The PDK used here is IHP SG13G2 with a modified .lib file: the timing, capacitance and power values were changed, while the .lef, .gds and wire RC files are unchanged. All results below are for the modified .lib, and differ from what the original PDK gives.

<file path="src/rtl/step_moto_seq.sv">
// step_moto_seq: stepper-motor move sequencer with phase table, step counting and abort.
// Optional coil release after a long idle period is enabled by defining STEP_HOLD_RELEASE_EN.
module step_moto_seq #(
    parameter int PER_W       = 32,
    parameter int CNT_W       = 16,
    parameter int POS_W       = 24,
    parameter int DEF_PERIOD  = 200000,
    parameter int HOLD_CYCLES = 5000000
) (
    input  logic                    clk,
    input  logic                    rst,
    input  logic                    start,
    input  logic                    dir,
    input  logic                    half_step,
    input  logic [CNT_W-1:0]        steps,
    input  logic [PER_W-1:0]        period,
    input  logic                    abort,
    output logic [3:0]              StepDrive,
    output logic                    busy,
    output logic                    done,
    output logic                    aborted,
    output logic signed [POS_W-1:0] pos
);
    typedef enum logic {IDLE, RUN} stateT;
    // Coil patterns for phases 7..0, packed so phase p sits at bits [4p+3:4p].
    localparam logic [31:0] PHASE_TBL = {4'b1001, 4'b1000, 4'b1100, 4'b0100,
                                         4'b0110, 4'b0010, 4'b0011, 4'b0001};
    stateT            state;
    logic [PER_W-1:0] tickCnt, perLat, startPer;
    logic [CNT_W-1:0] remaining;
    logic [2:0]       phase, nextPhase;
    logic [3:0]       nextDrive;
    logic             dirLat, halfLat, stepDue;
`ifdef STEP_HOLD_RELEASE_EN
    localparam int IDLE_W = $clog2(HOLD_CYCLES + 1);
    logic [IDLE_W-1:0] idleCnt;
`endif
    // Next phase/drive for the pending step, step-due strobe and the period to latch at start.
    always_comb begin
        nextPhase = dirLat ? phase + (halfLat ? 3'd1 : 3'd2) : phase - (halfLat ? 3'd1 : 3'd2);
        nextDrive = PHASE_TBL[{nextPhase, 2'b00} +: 4];
        stepDue   = tickCnt == perLat - 1'b1;
        startPer  = period == '0 ? PER_W'(DEF_PERIOD) : period == PER_W'(1) ? PER_W'(2) : period;
    end
    // Move FSM: latch a request in IDLE, emit steps at the latched period in RUN.
    always_ff @(posedge clk or negedge rst) begin
        if (!rst) begin
            state     <= IDLE;
            StepDrive <= '0;
            phase     <= '0;
            pos       <= '0;
            busy      <= 1'b0;
            done      <= 1'b0;
            aborted   <= 1'b0;
            tickCnt   <= '0;
            remaining <= '0;
            perLat    <= '0;
            dirLat    <= 1'b0;
            halfLat   <= 1'b0;
`ifdef STEP_HOLD_RELEASE_EN
            idleCnt   <= '0;
`endif
        end else begin
            done    <= 1'b0;
            aborted <= 1'b0;
            if (state == IDLE) begin
                if (start && steps != '0) begin
                    state     <= RUN;
                    busy      <= 1'b1;
                    dirLat    <= dir;
                    halfLat   <= half_step;
                    remaining <= steps;
                    perLat    <= startPer;
                    tickCnt   <= '0;
`ifdef STEP_HOLD_RELEASE_EN
                    idleCnt   <= '0;
`endif
                end else begin
                    done <= start;
`ifdef STEP_HOLD_RELEASE_EN
                    if (idleCnt != IDLE_W'(HOLD_CYCLES))
                        idleCnt <= idleCnt + 1'b1;
                    if (idleCnt == IDLE_W'(HOLD_CYCLES - 1))
                        StepDrive <= '0;
`endif
                end
            end else if (abort) begin
                state   <= IDLE;
                busy    <= 1'b0;
                aborted <= 1'b1;
            end else if (stepDue) begin
                tickCnt   <= '0;
                phase     <= nextPhase;
                StepDrive <= nextDrive;
                remaining <= remaining - 1'b1;
                pos       <= dirLat ? pos + 1'b1 : pos - 1'b1;
                if (remaining == CNT_W'(1)) begin
                    state <= IDLE;
                    busy  <= 1'b0;
                    done  <= 1'b1;
                end
            end else begin
                tickCnt <= tickCnt + 1'b1;
            end
        end
    end
endmodule

</file>
<file path="config.mk">
export PLATFORM = ihp-sg13g2
export DESIGN_NAME = step_moto_seq
export DESIGN_NICKNAME = d
export VERILOG_FILES = /design/src/rtl/step_moto_seq.sv
export SDC_FILE = /design/constraint.sdc
export NUM_CORES = 1
export LEC_CHECK = 0
export BUFFER_PORTS_ARGS = -buffer_cell sg13g2_buf_2
export CORE_UTILIZATION = 45
export CTS_BUF_LIST = sg13g2_buf_4 sg13g2_buf_8 sg13g2_buf_16
export CTS_CLUSTER_DIAMETER = 30
export DETAILED_ROUTE_END_ITERATION = 10
export LIB_FILES = /design/modified/sg13g2_stdcell_typ_1p20V_25C.lib
export PLACE_DENSITY = 0.7
export SKIP_CTS_REPAIR_TIMING = 1
export SYNTH_ARGS = -nofsm -noshare
export SYNTH_HDL_FRONTEND = slang
export SYNTH_SLANG_ARGS = --single-unit
</file>
<file path="constraint.sdc">
create_clock -name clk -period 2.67 [get_ports clk]
set_input_delay 0.267 -clock clk [delete_from_list [all_inputs] [get_ports clk]]
set_output_delay 0.267 -clock clk [all_outputs]
set_load 0.05 [all_outputs]
</file>
<file path="ihp-sg13g2_excerpts/config.mk">
# Some lines of ihp-sg13g2/config.mk
# A value set with ?= is a default, which the design's own settings replace.
export DONT_USE_CELLS += \
sg13g2_lgcp_1 \
sg13g2_sighold \
sg13g2_slgcp_1 \
sg13g2_dfrbp_2
export IO_PLACER_V ?= Metal2
export IO_PLACER_H ?= Metal3
export CORE_MARGIN ?= 17.5
export PLACE_DENSITY ?= 0.65
export MIN_ROUTING_LAYER    ?= Metal2
export MAX_ROUTING_LAYER    ?= Metal5
</file>
<file path="ihp-sg13g2_excerpts/tech.lef">
# Some lines of ihp-sg13g2/lef/sg13g2_tech.lef
LAYER Metal1
  TYPE ROUTING ;
  DIRECTION HORIZONTAL ;
  PITCH 0.42 ;
  WIDTH 0.16 ;
END Metal1
LAYER Metal2
  TYPE ROUTING ;
  DIRECTION VERTICAL ;
  PITCH 0.48 ;
  WIDTH 0.20 ;
END Metal2
LAYER Metal3
  TYPE ROUTING ;
  DIRECTION HORIZONTAL ;
  PITCH 0.42 ;
  WIDTH 0.20 ;
END Metal3
LAYER Metal4
  TYPE ROUTING ;
  DIRECTION VERTICAL ;
  PITCH 0.48 ;
  WIDTH 0.20 ;
END Metal4
LAYER Metal5
  TYPE ROUTING ;
  DIRECTION HORIZONTAL ;
  PITCH 0.42 ;
  WIDTH 0.20 ;
END Metal5
# Some lines of ihp-sg13g2/lef/sg13g2_stdcell.lef
SITE CoreSite
  CLASS CORE ;
  SIZE 0.48 BY 3.78 ;
END CoreSite
</file>
<file path="ihp-sg13g2_excerpts/setRC.tcl">
# Some lines of ihp-sg13g2/setRC.tcl
# kohm/um and pF/um, for estimates until the routed wires are extracted.
set_layer_rc -layer Metal2 -resistance 2.53519E-03 -capacitance 1.69121E-04
set_layer_rc -layer Metal3 -resistance 1.54329E-03 -capacitance 1.82832E-04
set_layer_rc -layer Metal4 -resistance 6.31424E-04 -capacitance 1.66454E-04
set_layer_rc -layer Metal5 -resistance 6.84051E-04 -capacitance 8.57431E-05
set_wire_rc -signal -resistance 2.07259E-03 -capacitance 1.73072E-04
set_wire_rc -clock -resistance 2.48603E-03 -capacitance 1.44812E-04
</file>
<file path="ihp-sg13g2_excerpts/modified/cells.lib">
/* modified .lib: these are not the original PDK's values */
/* An excerpt, not the whole library; the values are the modified ones that the flow read. It holds,
   for a selection of cell families, the type with the most total area after synthesis (run 1). Some
   cells of the worst setup path after layout (run 1) are included. Some of that path's arcs have
   their delay table, with only the index points near the path's slews and loads. Where several
   tables fit an arc's edges, the slowest sets its delay; tables that set no delay on this path are
   left out. Further tables are examples, with their first few index points only. Everything else is
   left out. */
/* /design/modified/sg13g2_stdcell_typ_1p20V_25C.lib (modified) */
library (sg13g2_stdcell_typ_1p20V_25C) {
  delay_model : table_lookup;
  capacitive_load_unit (1,pf);
  leakage_power_unit : "1pW";
  time_unit : "1ns";
  voltage_unit : "1V";
  nom_voltage : 1.2;
  power_lut_template (POWER_7x7ds1) {
    variable_1 : input_transition_time;
    variable_2 : total_output_net_capacitance;
  }
  lu_table_template (TIMING_DELAY_7x7ds1) {
    variable_1 : input_net_transition;
    variable_2 : total_output_net_capacitance;
  }
  power_lut_template (passive_POWER_7x1ds1) {
    variable_1 : input_transition_time;
  }
  cell (sg13g2_a21oi_1) {
    area : 9.072;
    cell_leakage_power : 67.5414;
    pin (Y) {
      direction : "output";
      function : "!((A1*A2)+B1)";
      timing () {
        related_pin : "A1";
        timing_sense : negative_unate;
        timing_type : combinational;
        cell_rise (TIMING_DELAY_7x7ds1) {
          index_1 ("0.0186, 0.0966, 0.174");
          index_2 ("0.001, 0.0234, 0.039");
          values ( \
            "0.0295534, 0.112583, 0.169304", \
            "0.0457681, 0.133032, 0.19002", \
            "0.0546441, 0.150225, 0.207938" \
          );
        }
      }
    }
    pin (A1) {
      direction : "input";
      capacitance : 0.00268239;
    }
    pin (A2) {
      direction : "input";
      capacitance : 0.00271405;
    }
    pin (B1) {
      direction : "input";
      capacitance : 0.00256168;
    }
  }
  cell (sg13g2_and2_1) {
    area : 9.072;
    cell_leakage_power : 119.721;
    pin (X) {
      direction : "output";
      function : "(A*B)";
    }
    pin (A) {
      direction : "input";
      capacitance : 0.00279682;
    }
    pin (B) {
      direction : "input";
      capacitance : 0.00278973;
    }
  }
  cell (sg13g2_and4_1) {
    area : 14.5152;
    pin (X) {
      direction : "output";
      function : "(A*B*C*D)";
      timing () {
        related_pin : "A";
        timing_sense : positive_unate;
        timing_type : combinational;
        cell_rise (TIMING_DELAY_7x7ds1) {
          index_1 ("0.0186, 0.0966, 0.174");
          index_2 ("0.001, 0.0234");
          values ( \
            "0.113783, 0.19665", \
            "0.14386, 0.227413", \
            "0.168425, 0.252895" \
          );
        }
      }
    }
    pin (A) {
      direction : "input";
      capacitance : 0.00260675;
    }
    pin (B) {
      direction : "input";
      capacitance : 0.00274537;
    }
    pin (C) {
      direction : "input";
      capacitance : 0.00274031;
    }
    pin (D) {
      direction : "input";
      capacitance : 0.00274907;
    }
  }
  cell (sg13g2_buf_1) {
    area : 7.2576;
    cell_leakage_power : 94.8726;
    pin (X) {
      direction : "output";
      function : "A";
      timing () {
        related_pin : "A";
        timing_sense : positive_unate;
        timing_type : combinational;
        cell_fall (TIMING_DELAY_7x7ds1) {
          index_1 ("0.3294, 0.6408, 1.263");
          index_2 ("0.0234, 0.039");
          values ( \
            "0.124537, 0.146913", \
            "0.151854, 0.174253", \
            "0.18746, 0.210673" \
          );
        }
      }
    }
    pin (A) {
      direction : "input";
      capacitance : 0.00244446;
    }
  }
  cell (sg13g2_dfrbpq_1) {
    area : 48.9888;
    cell_leakage_power : 265.468;
    pin (Q) {
      direction : "output";
      function : "IQ";
      timing () {
        related_pin : "CLK";
        timing_sense : non_unate;
        timing_type : rising_edge;
        cell_fall (TIMING_DELAY_7x7ds1) {
          index_1 ("0.0186, 0.0966, 0.174");
          index_2 ("0.0234, 0.039");
          values ( \
            "0.154747, 0.180361", \
            "0.182671, 0.208386", \
            "0.201359, 0.227046" \
          );
        }
      }
    }
    pin (CLK) {
      direction : "input";
      capacitance : 0.00249271;
      internal_power () {
        rise_power (passive_POWER_7x1ds1) {
          index_1 ("0.0186, 0.0966");
          values ( \
            "0.0107154, 0.0103407" \
          );
        }
      }
    }
    pin (D) {
      direction : "input";
      capacitance : 0.00127766;
    }
    pin (RESET_B) {
      direction : "input";
      capacitance : 0.00457799;
    }
    ff (IQ,IQN) {
      clear : "RESET_B'";
      clocked_on : "CLK";
      next_state : "D";
    }
  }
  cell (sg13g2_inv_1) {
    area : 5.4432;
    cell_leakage_power : 37.1719;
    pin (Y) {
      direction : "output";
      function : "!(A)";
      timing () {
        related_pin : "A";
        timing_sense : negative_unate;
        timing_type : combinational;
        cell_rise (TIMING_DELAY_7x7ds1) {
          index_1 ("0.0186, 0.0966, 0.174");
          index_2 ("0.001, 0.0234");
          values ( \
            "0.0115162, 0.0475423", \
            "0.0223067, 0.0713322", \
            "0.0276972, 0.0901768" \
          );
        }
      }
    }
    pin (A) {
      direction : "input";
      capacitance : 0.00326889;
    }
  }
  cell (sg13g2_mux2_1) {
    area : 18.144;
    cell_leakage_power : 199.535;
    pin (X) {
      direction : "output";
      function : "(!S*A0)+(S*A1)";
      timing () {
        related_pin : "A0";
        timing_sense : positive_unate;
        timing_type : combinational;
        cell_rise (TIMING_DELAY_7x7ds1) {
          index_1 ("0.0186, 0.0966, 0.174");
          index_2 ("0.001, 0.0234, 0.039");
          values ( \
            "0.0777625, 0.147273, 0.190965", \
            "0.112718, 0.182556, 0.226343", \
            "0.136505, 0.207222, 0.25115" \
          );
        }
      }
    }
    pin (A0) {
      direction : "input";
      capacitance : 0.0035591;
    }
    pin (A1) {
      direction : "input";
      capacitance : 0.0036923;
    }
    pin (S) {
      direction : "input";
      capacitance : 0.0064644;
    }
  }
  cell (sg13g2_nand2_1) {
    area : 7.2576;
    cell_leakage_power : 49.5598;
    pin (Y) {
      direction : "output";
      function : "!(A*B)";
    }
    pin (A) {
      direction : "input";
      capacitance : 0.00305909;
    }
    pin (B) {
      direction : "input";
      capacitance : 0.00315681;
    }
  }
  cell (sg13g2_nand3_1) {
    area : 9.072;
    pin (Y) {
      direction : "output";
      function : "!(A*B*C)";
      timing () {
        related_pin : "C";
        timing_sense : negative_unate;
        timing_type : combinational;
        cell_fall (TIMING_DELAY_7x7ds1) {
          index_1 ("0.0186, 0.0966, 0.174");
          index_2 ("0.039, 0.0648, 0.108");
          values ( \
            "0.214082, 0.329448, 0.522238", \
            "0.237893, 0.353347, 0.546409", \
            "0.258632, 0.374341, 0.567508" \
          );
        }
      }
    }
    pin (A) {
      direction : "input";
      capacitance : 0.00305256;
    }
    pin (B) {
      direction : "input";
      capacitance : 0.00319006;
    }
    pin (C) {
      direction : "input";
      capacitance : 0.00315792;
    }
  }
  cell (sg13g2_nor2_1) {
    area : 7.2576;
    cell_leakage_power : 50.5833;
    pin (Y) {
      direction : "output";
      function : "!(A+B)";
      timing () {
        related_pin : "A";
        timing_sense : negative_unate;
        timing_type : combinational;
        cell_rise (TIMING_DELAY_7x7ds1) {
          index_1 ("0.0186, 0.0966");
          index_2 ("0.001, 0.0234, 0.039");
          values ( \
            "0.0415284, 0.171188, 0.260069", \
            "0.0649545, 0.202, 0.29118" \
          );
        }
      }
      internal_power () {
        related_pin : "B";
        rise_power (POWER_7x7ds1) {
          index_1 ("0.0186, 0.0966, 0.174");
          index_2 ("0.001, 0.0234, 0.039");
          values ( \
            "0.00184645, 0.0021918, 0.00219388", \
            "0.00177749, 0.00198243, 0.00201179", \
            "0.00190487, 0.00196415, 0.00197988" \
          );
        }
      }
    }
    pin (A) {
      direction : "input";
      capacitance : 0.00304068;
    }
    pin (B) {
      direction : "input";
      capacitance : 0.00291906;
    }
  }
  cell (sg13g2_nor4_2) {
    area : 21.7728;
    pin (Y) {
      direction : "output";
      function : "!(A+B+C+D)";
      timing () {
        related_pin : "B";
        timing_sense : negative_unate;
        timing_type : combinational;
        cell_rise (TIMING_DELAY_7x7ds1) {
          index_1 ("0.0186, 0.0966, 0.174");
          index_2 ("0.001, 0.0468, 0.078");
          values ( \
            "0.105338, 0.377397, 0.560066", \
            "0.130454, 0.403829, 0.586863", \
            "0.146801, 0.424851, 0.608272" \
          );
        }
      }
    }
    pin (A) {
      direction : "input";
      capacitance : 0.00575888;
    }
    pin (B) {
      direction : "input";
      capacitance : 0.00571716;
    }
    pin (C) {
      direction : "input";
      capacitance : 0.00567206;
    }
    pin (D) {
      direction : "input";
      capacitance : 0.00553397;
    }
  }
  cell (sg13g2_o21ai_1) {
    area : 9.072;
    cell_leakage_power : 70.9184;
    pin (Y) {
      direction : "output";
      function : "!((A1+A2)*B1)";
      timing () {
        related_pin : "A1";
        timing_sense : negative_unate;
        timing_type : combinational;
        cell_rise (TIMING_DELAY_7x7ds1) {
          index_1 ("0.0186, 0.0966, 0.174");
          index_2 ("0.001, 0.0234, 0.039");
          values ( \
            "0.0681783, 0.2281, 0.337604", \
            "0.0972553, 0.261153, 0.370945", \
            "0.116162, 0.28944, 0.399635" \
          );
        }
      }
    }
    pin (A1) {
      direction : "input";
      capacitance : 0.00350641;
    }
    pin (A2) {
      direction : "input";
      capacitance : 0.00347422;
    }
    pin (B1) {
      direction : "input";
      capacitance : 0.00333802;
    }
  }
  cell (sg13g2_or3_1) {
    area : 12.7008;
    cell_leakage_power : 125.581;
    pin (X) {
      direction : "output";
      function : "(A+B+C)";
      timing () {
        related_pin : "A";
        timing_sense : positive_unate;
        timing_type : combinational;
        cell_rise (TIMING_DELAY_7x7ds1) {
          index_1 ("0.0186, 0.0966");
          index_2 ("0.001, 0.0234");
          values ( \
            "0.0542274, 0.111045", \
            "0.0885713, 0.145721" \
          );
        }
      }
    }
    pin (A) {
      direction : "input";
      capacitance : 0.00246452;
    }
    pin (B) {
      direction : "input";
      capacitance : 0.00240125;
    }
    pin (C) {
      direction : "input";
      capacitance : 0.00228293;
    }
  }
  cell (sg13g2_xnor2_1) {
    area : 14.5152;
    cell_leakage_power : 128.546;
    pin (Y) {
      direction : "output";
      function : "!(A^B)";
      internal_power () {
        related_pin : "B";
        rise_power (POWER_7x7ds1) {
          index_1 ("0.0186, 0.0966");
          index_2 ("0.001, 0.0234");
          values ( \
            "0.00548872, 0.0054659", \
            "0.00525605, 0.00536483" \
          );
        }
      }
    }
    pin (A) {
      direction : "input";
      capacitance : 0.00607153;
    }
    pin (B) {
      direction : "input";
      capacitance : 0.00549537;
    }
  }
  cell (sg13g2_xor2_1) {
    area : 14.5152;
    pin (X) {
      direction : "output";
      function : "(A^B)";
      timing () {
        related_pin : "B";
        timing_sense : positive_unate;
        timing_type : combinational;
        when : "!A";
        cell_rise (TIMING_DELAY_7x7ds1) {
          index_1 ("0.0186, 0.0966");
          index_2 ("0.001, 0.0234, 0.039");
          values ( \
            "0.0553955, 0.150477, 0.216241", \
            "0.0785702, 0.175259, 0.24158" \
          );
        }
      }
    }
    pin (A) {
      direction : "input";
      capacitance : 0.00620489;
    }
    pin (B) {
      direction : "input";
      capacitance : 0.00554646;
    }
  }
}
</file>
Results with the modified .lib:
==> Word-level counts from Yosys, hierarchy flattened <==
Cells that the tools add are included.
W data, S select, Z words.
{ "totals": {"register_bits": 117, "in_bits": 54} }
{ "classes": {"shift": 1, "muxes": 30, "bitwise_logic": 2, "reduce_logical": 9, "n_eq_ne": 7, "add_sub_neg": 7} }
{ "op_table": {"columns": ["cell", "n"], "rows": [
  ["$mux W32", 6],
  ["$mux W16", 4],
  ["$add A32 B1 Y32 const B", 1],
  ["$eq A32 B1 Y1 const B", 1],
  ["$eq A32 B32 Y1", 1],
  ["$logic_not A32 Y1", 1],
  ["$shiftx A32 B6 Y4 const A", 1],
  ["$sub A32 B1 Y32 const B", 1],
  ["$add A24 B1 Y24 const B", 1],
  ["$mux W24", 1],
  ["$sub A24 B1 Y24 const B", 1],
  ["$mux W1", 17],
  ["$eq A16 B1 Y1 const B", 1],
  ["$reduce_bool A16 Y1", 1],
  ["$sub A16 B1 Y16 const B", 1],
  ["$reduce_and A3 Y1", 3],
  ["$ne A3 B2 Y1 const B", 2],
  ["$reduce_and A2 Y1", 2],
  ["$add A3 B3 Y3", 1],
  ["$mux W3", 1],
  ["$sub A3 B2 Y3", 1],
  ["$mux W2", 1],
  ["$ne A2 B1 Y1 const B", 1],
  ["$ne A2 B2 Y1 const B", 1],
  ["3 further kinds", 4]
]} }

==> Logic depth before layout (Yosys ltp) <==
Gate-level depths: netlist (run 1).
{ "logic_depth": {"ltp_word": 5, "mapped_depth": 15, "depth_no_buf": 9} }

==> Worst setup path after synthesis (run 1) <==
No wires, ideal clock.
{ "synth_path": {"kind": "flip-flop to flip-flop", "startpoint": "reg perLat[1]", "endpoint": "reg remaining[12]", "setup_slack_ns": 1.041, "period_less_slack_ns": 1.629, "t_arrival_ns": 1.534, "n_path_buf": 3, "stages_incl_launch_ff": 13, "setup_time_ns": 0.095, "cell_sequence": "dfrbpq_1 > buf_16 > nor4_2 > nand4_1 > buf_2 > nor3_2 > mux2_1 > nor3_2 > nor4_1 > nor2b_1 > buf_2 > and4_1 > nor3_1"} }
{ "synth_via": {"elab_chain_len": 4} }
{ "synth_lines": {"columns": ["element", "line", "source"], "rows": [
  ["start, declared", "29", "logic [PER_W-1:0] tickCnt, perLat, startPer;"],
  ["start signal, assigned", "73", "perLat <= startPer;"],
  ["$sub A32 B1 Y32", "42", "stepDue = tickCnt == perLat - 1'b1;"],
  ["$eq A32 B32 Y1", "42", null],
  ["$ne A2 B1 Y1 (no source line)", null, null],
  ["$reduce_and A3 Y1 (no source line)", null, null],
  ["end signal, assigned", "72", "remaining <= steps;"],
  ["end signal, assigned", "95", "remaining <= remaining - 1'b1;"],
  ["end, declared", "30", "logic [CNT_W-1:0] remaining;"]
]} }
No other way between the ends.
A chain may end at the register's enable or synchronous reset.

==> Worst setup path after layout (run 1) <==
{ "layout_path": {"startpoint": "reg perLat[0]", "endpoint": "reg pos[2]"} }
{ "layout_via": {"elab_chain_len": 3} }
{ "layout_lines": {"columns": ["element", "line", "source"], "rows": [
  ["$sub A32 B1 Y32", "42", null],
  ["$eq A32 B32 Y1", "42", null],
  ["$reduce_and A3 Y1 (no source line)", null, null],
  ["end signal, assigned", "96", "pos <= dirLat ? pos + 1'b1 : pos - 1'b1;"],
  ["end, declared", "22", "output logic signed [POS_W-1:0] pos"]
]} }
No other way between the ends.

==> The excerpt's cells in the synthesized netlist (run 1) <==
{ "synth_cells_by_type": {"columns": ["cell_type", "n", "total_area_um2"], "rows": [
  ["dfrbpq_1", 117, 5731.7],
  ["nor2_1", 89, 645.9],
  ["xnor2_1", 42, 609.6],
  ["xor2_1", 41, 595.1],
  ["mux2_1", 30, 544.3],
  ["nand2_1", 66, 479.0],
  ["o21ai_1", 45, 408.2],
  ["buf_1", 54, 391.9],
  ["a21oi_1", 40, 362.9],
  ["nand3_1", 34, 308.4],
  ["inv_1", 42, 228.6],
  ["and2_1", 25, 226.8],
  ["nor4_2", 7, 152.4],
  ["or3_1", 12, 152.4],
  ["and4_1", 9, 130.6],
  ["types not in the excerpt (18)", 236, 2595.8],
  ["total", 889, 13563.8]
]} }

==> Worst setup path after layout (run 1), arc by arc <==
Extracted parasitics: loads include the wires, and delays are computed at the effective capacitance, not at the whole load.
{ "layout_path_start": {"kind": "flip-flop to flip-flop", "launch_clk_at_ns": 0.2246} }
{ "layout_arcs": {"columns": ["cell_type", "arc", "edge_in_out", "input_wire_delay_ns", "input_slew_ns", "fanout", "output_load_pF", "arc_delay_ns", "out_arrival_ns"], "rows": [
  ["dfrbpq_1", "CLK to Q", "rise to fall", 0.0000, 0.0139, 8, 0.0314, 0.1661, 0.3908],
  ["nor4_2", "B to Y", "fall to rise", 0.0003, 0.0753, 5, 0.0250, 0.2661, 0.6572],
  ["nand4_1", "D to Y", "rise to fall", 0.0005, 0.2576, 8, 0.0356, 0.3246, 0.9823],
  ["nor4_2", "A to Y", "fall to rise", 0.0003, 0.3102, 1, 0.0050, 0.1961, 1.1787],
  ["nor4_1", "A to Y", "rise to fall", 0.0000, 0.1170, 2, 0.0130, 0.1072, 1.2860],
  ["nor4_2", "A to Y", "fall to rise", 0.0002, 0.0740, 2, 0.0083, 0.1712, 1.4574],
  ["and4_1", "A to X", "rise to rise", 0.0001, 0.1313, 4, 0.0228, 0.2362, 1.6936],
  ["nand3_1", "C to Y", "rise to fall", 0.0005, 0.1142, 8, 0.0532, 0.3046, 1.9987],
  ["buf_1", "A to X", "fall to fall", 0.0023, 0.3357, 8, 0.0365, 0.1434, 2.1444],
  ["nor2_1", "A to Y", "fall to rise", 0.0007, 0.0773, 1, 0.0082, 0.1024, 2.2476],
  ["xor2_1", "B to X", "rise to rise", 0.0001, 0.0861, 1, 0.0024, 0.0815, 2.3292]
]} }
{ "layout_capture": {"t_arrival_ns": 2.3292, "required_time_ns": 2.8052, "setup_slack_ns": 0.4760} }

Results with the modified .lib:
==> results.toml, run 1 <==
[outcome]
status = "complete, but fails checks"
violations = "fanout limit"

[setup_path]
cp-end-kind = "register"
path_class = "reg2reg"
critPathMaxFanout = 8
required_ns = 2.81
critPathArrivalTime_ns = 2.33
startpoint_type = "register"

[drt]
postRouteAntennaNets = 0
num_vias = 6558
drcViolationCount = 0
wirelength_um = 27300
viasPerCell = 6.41
drt_iter0_drc = 416
wl_per_cell_um = 26.7
first_pass_iters = 4

[cells_and_area]
syn_to_final_growth_pct = 15.7
multi_input_area_um2 = 6970
nFillCells = 1658
num_antenna_cells = 0
final_util_pct = 53.3
drive_gt1_share_pct = 14.4
seq_area_um2 = 5730
finalNetCount = 1068

[clocking]
clk_latency_ns = 0.23
numCtsBuffers = 49
path_clk_slew_ns = 0.01
cts_tree = "built"
htree_levels = 5
clock-sinks = 117
clockBufferDepth = 3
cts-root-buf = "buf_8"

[timing]
clock.fmax_ghz = 0.456
setup_viol = 0
setup_ws_ns = 0.476
finalCriticalPeriod_ns = 2.19
worstMarginPinSlew_ns = 0.423
skew_ns = 0.00638
period_share_pct = 82.2
drv_fanout = 1
hold_viol_final = 0
whs_ns = 0.154
rsz0062_at_grt = "false"
timing.setup.tns_ns = 0
relSlewSlack_pct = 83.1
drv_slew = 0

[floorplan]
core_um2 = 29500
die_x_um = 209
start_util_pct = 46.0
placementRows = 45
dieArea_um2 = 43500
die_y_um = 209
ios = 85
n_tap_cell = 0

[pwr]
ir_worst_vdd_uv = 4640
p_leak_nw = 933
fin_total_pwr_mw = 5.65
power-per-cell-area_nw_per_um2 = 360
sw_frac_of_total_pct = 22.7
clkPwrFrac_pct = 40.5
switching_power_mw = 1.28
p_seq_share_pct = 48.6
power_frac_comb_pct = 10.9
p_int_mw = 4.36

[synthesis]
ys_ff_latch = 117
yosysWarnings = 1
synth.avg_cell_area_um2 = 15.3
synth_flop_cell = "dfrbpq_1"
synth.yosys.seq_area_share_pct = 42.3
synthCells = 889
syn_area_um2 = 13600
yosysMostFrequentCell = "dfrbpq_1"
synth.top_cell.area_share_pct = 42.3
synth_cell_type_count = 33
synth_nets = 943
ys_top_cells_by_count = "117 x dfrbpq_1, 89 x nor2_1, 66 x nand2_1"
synth_largest_area_cell = "dfrbpq_1"
synth_top_cells_by_area = "dfrbpq_1 42%, nor2_1 4.8%, xnor2_1 4.5%, xor2_1 4.4%, mux2_1 4.0%"

[grt]
antenna_found_initial = 0
grt_pass1_wl_um = 43500
grt_overflow_total = 0
grt_pass1_vias = 6775
grt_max_degree = 17
grt_usage_pct = 8.61

[placed_design]
hpwl_um = 20900
gp_congestion = 0.489
numPortBuffers = 84
dpl_worst_slack_ns = 0.445

[run]
cap_violations = 0

[min_path]
hp-class = "in2reg"
[kinds of logic after synthesis]
group | count (synthesis) | share of synthesized area (%)
flops | 117 | 42.3
simple gates | 429 | 29.8
mux | 30 | 4.01
xor+xnor | 83 | 8.88
buf+inv | 113 | 6.38
compound gates | 117 | 8.62
[worst paths after layout]
kind,startpoint,to,slack [ns],cells after the start
min,period[17],perLat[17]$_DFFE_PN0P_,0.15,3
max in group asynchronous,rst,perLat[8]$_DFFE_PN0P_,1.90,5
max reg2reg,perLat[0]$_DFFE_PN0P_,pos[2]$_DFFE_PN0P_,0.48,10
max,perLat[0]$_DFFE_PN0P_,pos[2]$_DFFE_PN0P_,0.48,10
min in group asynchronous,rst,pos[14]$_DFFE_PN0P_,0.19,1
min reg2reg,pos[23]$_DFFE_PN0P_,pos[23]$_DFFE_PN0P_,0.20,1
[registers in the layout, summed over array words and instances, names as in the netlist, 3 cells and up]
register / cells
perLat: 32
tickCnt: 32
pos: 24
remaining: 16
StepDrive: 4
phase: 3
[power groups by stage]
stage	combinational, mW	clock (mW)	sequential (mW)
final	0.617	2.29	2.74
after global routing	0.694	2.41	2.77
after CTS	0.612	2.30	2.74
after detailed placement	0.605	0	2.75
after global placement	0.597	0	2.75
after floorplan	0.505	0	2.67
[stage by stage]
step                      instance area [um2]  cells
after floorplan                         13600    889
after global placement                  14100    963
after detailed placement                14100    963
after CTS                               15700   1023
after global routing                    15700   1023
final                                   15700   1023
[placed cells by master, fill, tap and decap left out]
cell      synthesis  routed
and4_1            9       9
o21ai_1          45      45
a21oi_1          40      40
nor4_1           42      42
and3_1            6       6
buf_8             3      33
or2_1             4       4
buf_1            54      60
a21o_1            4       4
xor2_1           41      41
mux2_1           30      30
a221oi_1         12      12
a22oi_1          16      16
nor2b_2           1       1
buf_2            11      85
nand2_1          66      66
and2_1           25      25
nand2b_1         27      27
nand3b_1          3       3
dfrbpq_1        117     117
nor4_2            7       7
nor2_1           89      89
or4_1             9       9
inv_1            42      53
nor3_1           43      43
buf_16            1      16
nor2b_1          15      15
nand3_1          34      34
or3_1            12      12
nor3_2            5       5
xnor2_1          42      42
nand4_1          32      32
[routing by layer]
metal	wire (um)	vias up	share of wire, %	track usage, %
Metal1	-	3456	-	-
Metal2	15000	3005	55	21.5
Metal3	11800	97	43	13.7
Metal4	529	0	1.9	0
Metal5	0	-	0	0
[cell type report]
cell class / instances / share of cell area, %
clock buffers: 49 / 9.58
multi-input cells: 659 / 44.4
flip-flops and latches: 117 / 36.5
clock inverters: 11 / 0.381
inverters: 42 / 1.46
repair buffers: 145 / 7.69
[critical path: stages, from the launching register on]
cell and delay (ns):
dfrbpq_1 0.17, nor4_2 0.27, nand4_1 0.32, nor4_2 0.20, nor4_1 0.11, nor4_2 0.17, and4_1 0.24, nand3_1 0.30
buf_1 0.14, nor2_1 0.10, xor2_1 0.08
(Power assumes the default switching activity.)
==> run 2, diff against run 1 <==
ABC_AREA = 1   (was unset)
PLACE_DENSITY = 0.72   (was 0.7)
clock period = 2 ns   (was 2.67 ns; I/O delays follow)
Results with the modified .lib:
==> results.toml, run 2 <==
[outcome]
status = "complete, but fails checks"
violations = "fanout limit, setup timing"

[setup_path]
startpoint_type = "register"
path_buf_inv = 11
critPathMaxFanout = 7
required_ns = 2.14
cp_num_cells = 29
critPathMostFrequentCell = "nand4_1"
cpPeakStageDelay_ns = 0.13
critPathArrivalTime_ns = 2.19
path_delay_family = "simple AND/OR/NAND/NOR gates"
path_class = "reg2reg"
cp-end-kind = "register"
crit_slowest_cell = "dfrbpq_2"
reg2regPathDepth = 29

[pwr]
p_int_mw = 6.08
power-per-cell-area_nw_per_um2 = 451
fin_total_pwr_mw = 7.99
ir_worst_vdd_uv = 11000
sw_frac_of_total_pct = 23.9
switching_power_mw = 1.91
power_frac_comb_pct = 16.1
p_seq_share_pct = 45.8
p_leak_nw = 878
clkPwrFrac_pct = 38.0

[run]
cap_violations = 0

[cells_and_area]
layout_common_cells = "205 x nand2_1, 155 x inv_1, 116 x buf_1, 115 x dfrbpq_1"
syn_to_final_growth_pct = 27.5
multi_input_area_um2 = 7080
nFillCells = 1677
drive_gt1_share_pct = 22.1
seq_area_um2 = 5740
finalInstanceArea_um2 = 17700
finalNetCount = 1342
final_common_cell = "nand2_1"
num_antenna_cells = 0
reg.largest.list = "perLat: 32 flops, tickCnt: 32 flops, pos: 24 flops"

[floorplan]
start_util_pct = 45.6
die_y_um = 211
core_um2 = 30500
die_x_um = 211
ios = 85
dieArea_um2 = 44400
placementRows = 46
n_tap_cell = 0

[grt]
grt_max_degree = 17
grt_pass1_vias = 7232
antenna_found_initial = 0
grt_overflow_total = 0
grt_usage_pct = 8.09
grt_pass1_wl_um = 43100

[min_path]
holdPathStages = 3
hp-class = "in2reg"

[synthesis]
yosysMostFrequentCell = "nand2_1"
synth.top_cell.area_share_pct = 41.3
synth_compound_area_share_pct = 9.66
synth.avg_cell_area_um2 = 13.4
synth_comb_area_leader = "simple AND/OR/NAND/NOR gates"
yosysWarnings = 1
syn_area_um2 = 13900
synth_largest_area_cell = "dfrbpq_1"
synth_cell_type_count = 32
synthCells = 1038
synth_top_cells_by_area = "dfrbpq_1 41%, nand2_1 13%, xnor2_1 6.5%, a21oi_1 6.4%, inv_1 5.6%"
synth_nets = 1092
synthMuxAreaShare_pct = 0.131
synth-simple-area-share_pct = 31.1
ys_top_cells_by_count = "250 x nand2_1, 143 x inv_1, 117 x dfrbpq_1"
synth-xor-area-share_pct = 8.47
synth_flop_cell = "dfrbpq_1"
synth.yosys.seq_area_share_pct = 41.3
ys_ff_latch = 117

[drt]
drcViolationCount = 0
postRouteAntennaNets = 0
drt_iter0_drc = 267
first_pass_iters = 4
wirelength_um = 26900
wl_per_cell_um = 20.7
num_vias = 7176
viasPerCell = 5.53

[clocking]
clock-sinks = 117
path_clk_slew_ns = 0.01
cts_tree = "built"
htree_levels = 5
clk_latency_ns = 0.23
cts-root-buf = "buf_8"
numCtsBuffers = 49
clockBufferDepth = 3

[timing]
drv_slew = 0
hold_viol_final = 0
rsz0062_at_grt = "true"
period_share_pct = 103
relSlewSlack_pct = 88.4
setup_viol = 80
timing.setup.tns_ns = -3.09
setup_ws_ns = -0.0510
drv_fanout = 1
worstMarginPinSlew_ns = 0.291
skew_ns = 0.00521
whs_ns = 0.0838
clock.fmax_ghz = 0.488
finalCriticalPeriod_ns = 2.05

[placed_design]
hpwl_um = 20500
placed_area_um2 = 15600
dpl_worst_slack_ns = -0.0750
gp_congestion = 0.504
numPortBuffers = 84
-- run 2: cell types whose count changed after synthesis, moves of 28 or more --
cell	delta
nor2_1	-36
mux2_1	-29
buf_1	-28
nor4_1	-30
inv_1	+101
nand2_1	+184
nor3_1	-38
a21oi_1	+58
-- run 2: worst paths after layout --
path / from / slack, ns / end
setup / recovery: perLat[0]$_DFFE_PN0P_ / -0.05 / pos[5]$_DFFE_PN0P_
hold / removal: period[26] / 0.08 / perLat[26]$_DFFE_PN0P_
max in group asynchronous: rst / 1.34 / pos[11]$_DFFE_PN0P_
min in group asynchronous: rst / 0.13 / perLat[26]$_DFFE_PN0P_
setup reg to reg: perLat[0]$_DFFE_PN0P_ / -0.05 / pos[5]$_DFFE_PN0P_
hold reg to reg: StepDrive[2]$_DFFE_PN0P_ / 0.21 / StepDrive[2]$_DFFE_PN0P_
-- run 2: logic make-up after synthesis --
group	Yosys count
buffers and inverters	190
XOR/XNOR	81
AND/OR/NAND/NOR	507
multiplexers	1
flip-flops	117
AO/OA/AOI/OAI	142
-- run 2: per-stage QoR --
step           util (%)  cells
2_1_floorplan         -   1038
3_3_place_gp       51.3   1227
3_5_place_dp       51.3   1227
4_1_cts            56.5   1288
5_1_grt            58.1   1298
6_report           58.1   1298
-- run 2: per-layer routing --
metal / wire [um] / GRT usage (%)
Metal2: 15400 / 20.9
Metal3: 10800 / 12.3
Metal4: 729 / 0.150
Metal5: 0 / 0
-- run 2: cell type report --
| cell class | instances | area share (%) |
|---|---|---|
| clock buffers | 49 | 8.50 |
| clock inverters | 12 | 0.369 |
| inverters | 148 | 4.66 |
| multi-input cells | 731 | 40.0 |
| flip-flops and latches | 117 | 32.4 |
| repair buffers | 241 | 14.1 |
-- run 2: power groups by stage --
stage | Combinational, mW | Clock [mW] | Sequential, mW
5_1_grt | 1.45 | 3.20 | 3.69
3_3_place_gp | 1.15 | 0 | 3.67
2_1_floorplan | 0.844 | 0 | 3.63
4_1_cts | 1.19 | 3.07 | 3.66
6_report | 1.29 | 3.04 | 3.66
3_5_place_dp | 1.18 | 0 | 3.67
-- run 2: worst min-delay path: cells and delay by family --
family	cells	cell delay (ns)
buffers and inverters	2	0.06
AO/OA/AOI/OAI	1	0.03
==> run 3, diff against run 2 <==
PLACE_DENSITY = 0.67   (was 0.72)
REMOVE_ABC_BUFFERS = 1   (was unset)
Results with the modified .lib:
==> results.toml, run 3 (same netlist as run 2, synthesis figures left out) <==
[outcome]
status = "complete, but fails checks"
violations = "fanout limit, setup timing"

[drt]
wl_per_cell_um = 20.9
drt_iter0_drc = 312
viasPerCell = 5.48
first_pass_iters = 4
postRouteAntennaNets = 0
drcViolationCount = 0
num_vias = 7178
wirelength_um = 27400

[placed_design]
hpwl_um = 20900
dpl_worst_slack_ns = -0.212
numPortBuffers = 84
gp_congestion = 0.513

[grt]
grt_pass1_vias = 7262
grt_overflow_total = 0
antenna_found_initial = 0
grt_usage_pct = 8.21
grt_max_degree = 17
grt_pass1_wl_um = 43600

[clocking]
htree_levels = 5
clock-sinks = 117
cts-root-buf = "buf_8"
path_clk_slew_ns = 0.01
clk_latency_ns = 0.22
numCtsBuffers = 49
clockBufferDepth = 3
cts_tree = "built"

[cells_and_area]
drive_gt1_share_pct = 20.5
syn_to_final_growth_pct = 27.5
final_common_cell = "nand2_1"
layout_common_cells = "215 x nand2_1, 153 x inv_1, 134 x buf_1, 116 x dfrbpq_1, 97 x buf_2"
num_antenna_cells = 0
finalNetCount = 1355
reg.largest.list = "perLat: 32 flops, tickCnt: 32 flops, pos: 24 flops"
nFillCells = 1689
multi_input_area_um2 = 7020
seq_area_um2 = 5730
final_util_pct = 58.1

[timing]
drv_slew = 0
period_share_pct = 109
drv_fanout = 1
skew_ns = 0.00381
relSlewSlack_pct = 92.8
rsz0062_at_grt = "true"
setup_ws_ns = -0.189
finalCriticalPeriod_ns = 2.19
worstMarginPinSlew_ns = 0.181
clock.fmax_ghz = 0.457
hold_viol_final = 0
setup_viol = 82

[pwr]
switching_power_mw = 1.92
p_leak_nw = 875
p_int_mw = 6.08
p_seq_share_pct = 45.9
ir_worst_vdd_uv = 5190
clkPwrFrac_pct = 37.8
sw_frac_of_total_pct = 24.0
power_frac_comb_pct = 16.3
power-per-cell-area_nw_per_um2 = 452

[min_path]
hp-class = "in2reg"
holdPathStages = 3

[setup_path]
worstReg2RegEnd = "phase[1]$_DFFE_PN0P_"
worstSetupEndpoint = "phase[1]$_DFFE_PN0P_"
path_class = "reg2reg"
critPathArrivalTime_ns = 2.32
cp-startpoint = "perLat[0]$_DFFE_PN0P_"
critPathMostFrequentCell = "nand4_1"
cp-end-kind = "register"
crit_slowest_cell = "dfrbpq_2"
reg2regPathDepth = 31
reg2reg_slack_ns = -0.19
critPathMaxFanout = 8
startpoint_type = "register"
required_ns = 2.13
cpPeakStageDelay_ns = 0.13
r2r-start = "perLat[0]$_DFFE_PN0P_"

[floorplan]
die_x_um = 211
ios = 85
n_tap_cell = 0
dieArea_um2 = 44400
core_um2 = 30500
placementRows = 46
start_util_pct = 45.6
die_y_um = 211

[run]
cap_violations = 0
-- run 3: worst max-delay path: cells and delay by family (launching register included) --
kind | cells | cell delay, ns
xor+xnor | 2 | 0.17
buf+inv | 15 | 0.64
flops | 1 | 0.13
simple gates | 14 | 1.15
-- run 3: worst min path at each step --
stage          slack [ns]                        to                startpoint
2_1_floorplan        0.19    perLat[17]$_DFFE_PN0P_    perLat[17]$_DFFE_PN0P_
3_3_place_gp         0.20  StepDrive[3]$_DFFE_PN0P_  StepDrive[3]$_DFFE_PN0P_
4_1_cts              0.06    perLat[15]$_DFFE_PN0P_                period[15]
6_report             0.09    perLat[15]$_DFFE_PN0P_                period[15]
3_5_place_dp         0.21  StepDrive[3]$_DFFE_PN0P_  StepDrive[3]$_DFFE_PN0P_
5_1_grt              0.06    perLat[15]$_DFFE_PN0P_                period[15]
-- run 3: layer usage --
layer | GRT usage [%] | wire length (um) | vias to the layer above
Metal5 | 0 | 0 | -
Metal4 | 0.00998 | 749 | 0
Metal3 | 12.9 | 11600 | 125
Metal2 | 20.8 | 15000 | 3102
Metal1 | - | - | 3951
-- run 3: metrics by stage --
stage / instances / power, mW / hold slack, ns / setup TNS (ns) / instance area [um2]
floorplan: 996 / 4.39 / 0.193 / -90.74 / 13400
global placement: 1227 / 4.82 / 0.204 / -13.81 / 15500
detailed placement: 1227 / 4.85 / 0.205 / -14.95 / 15500
CTS: 1287 / 7.91 / 0.0586 / -17.75 / 17000
global route: 1310 / 8.37 / 0.0641 / -32.94 / 17700
finish: 1310 / 8.00 / 0.0891 / -12.18 / 17700
-- run 3: layout make-up --
type	count	share of cell area (%)
Sequential cell	117	32.4
Multi-Input combinational cell	731	39.6
Clock buffer	49	8.50
Timing Repair Buffer	254	14.5
Inverter	148	4.67
Clock inverter	11	0.338
-- run 3: power by group through the flow --
stage | Clock (mW) | Combinational [mW] | Sequential, mW
floorplan | 0 | 0.734 | 3.66
global placement | 0 | 1.15 | 3.67
detailed placement | 0 | 1.18 | 3.67
CTS | 3.06 | 1.19 | 3.66
global route | 3.19 | 1.48 | 3.70
finish | 3.02 | 1.30 | 3.67
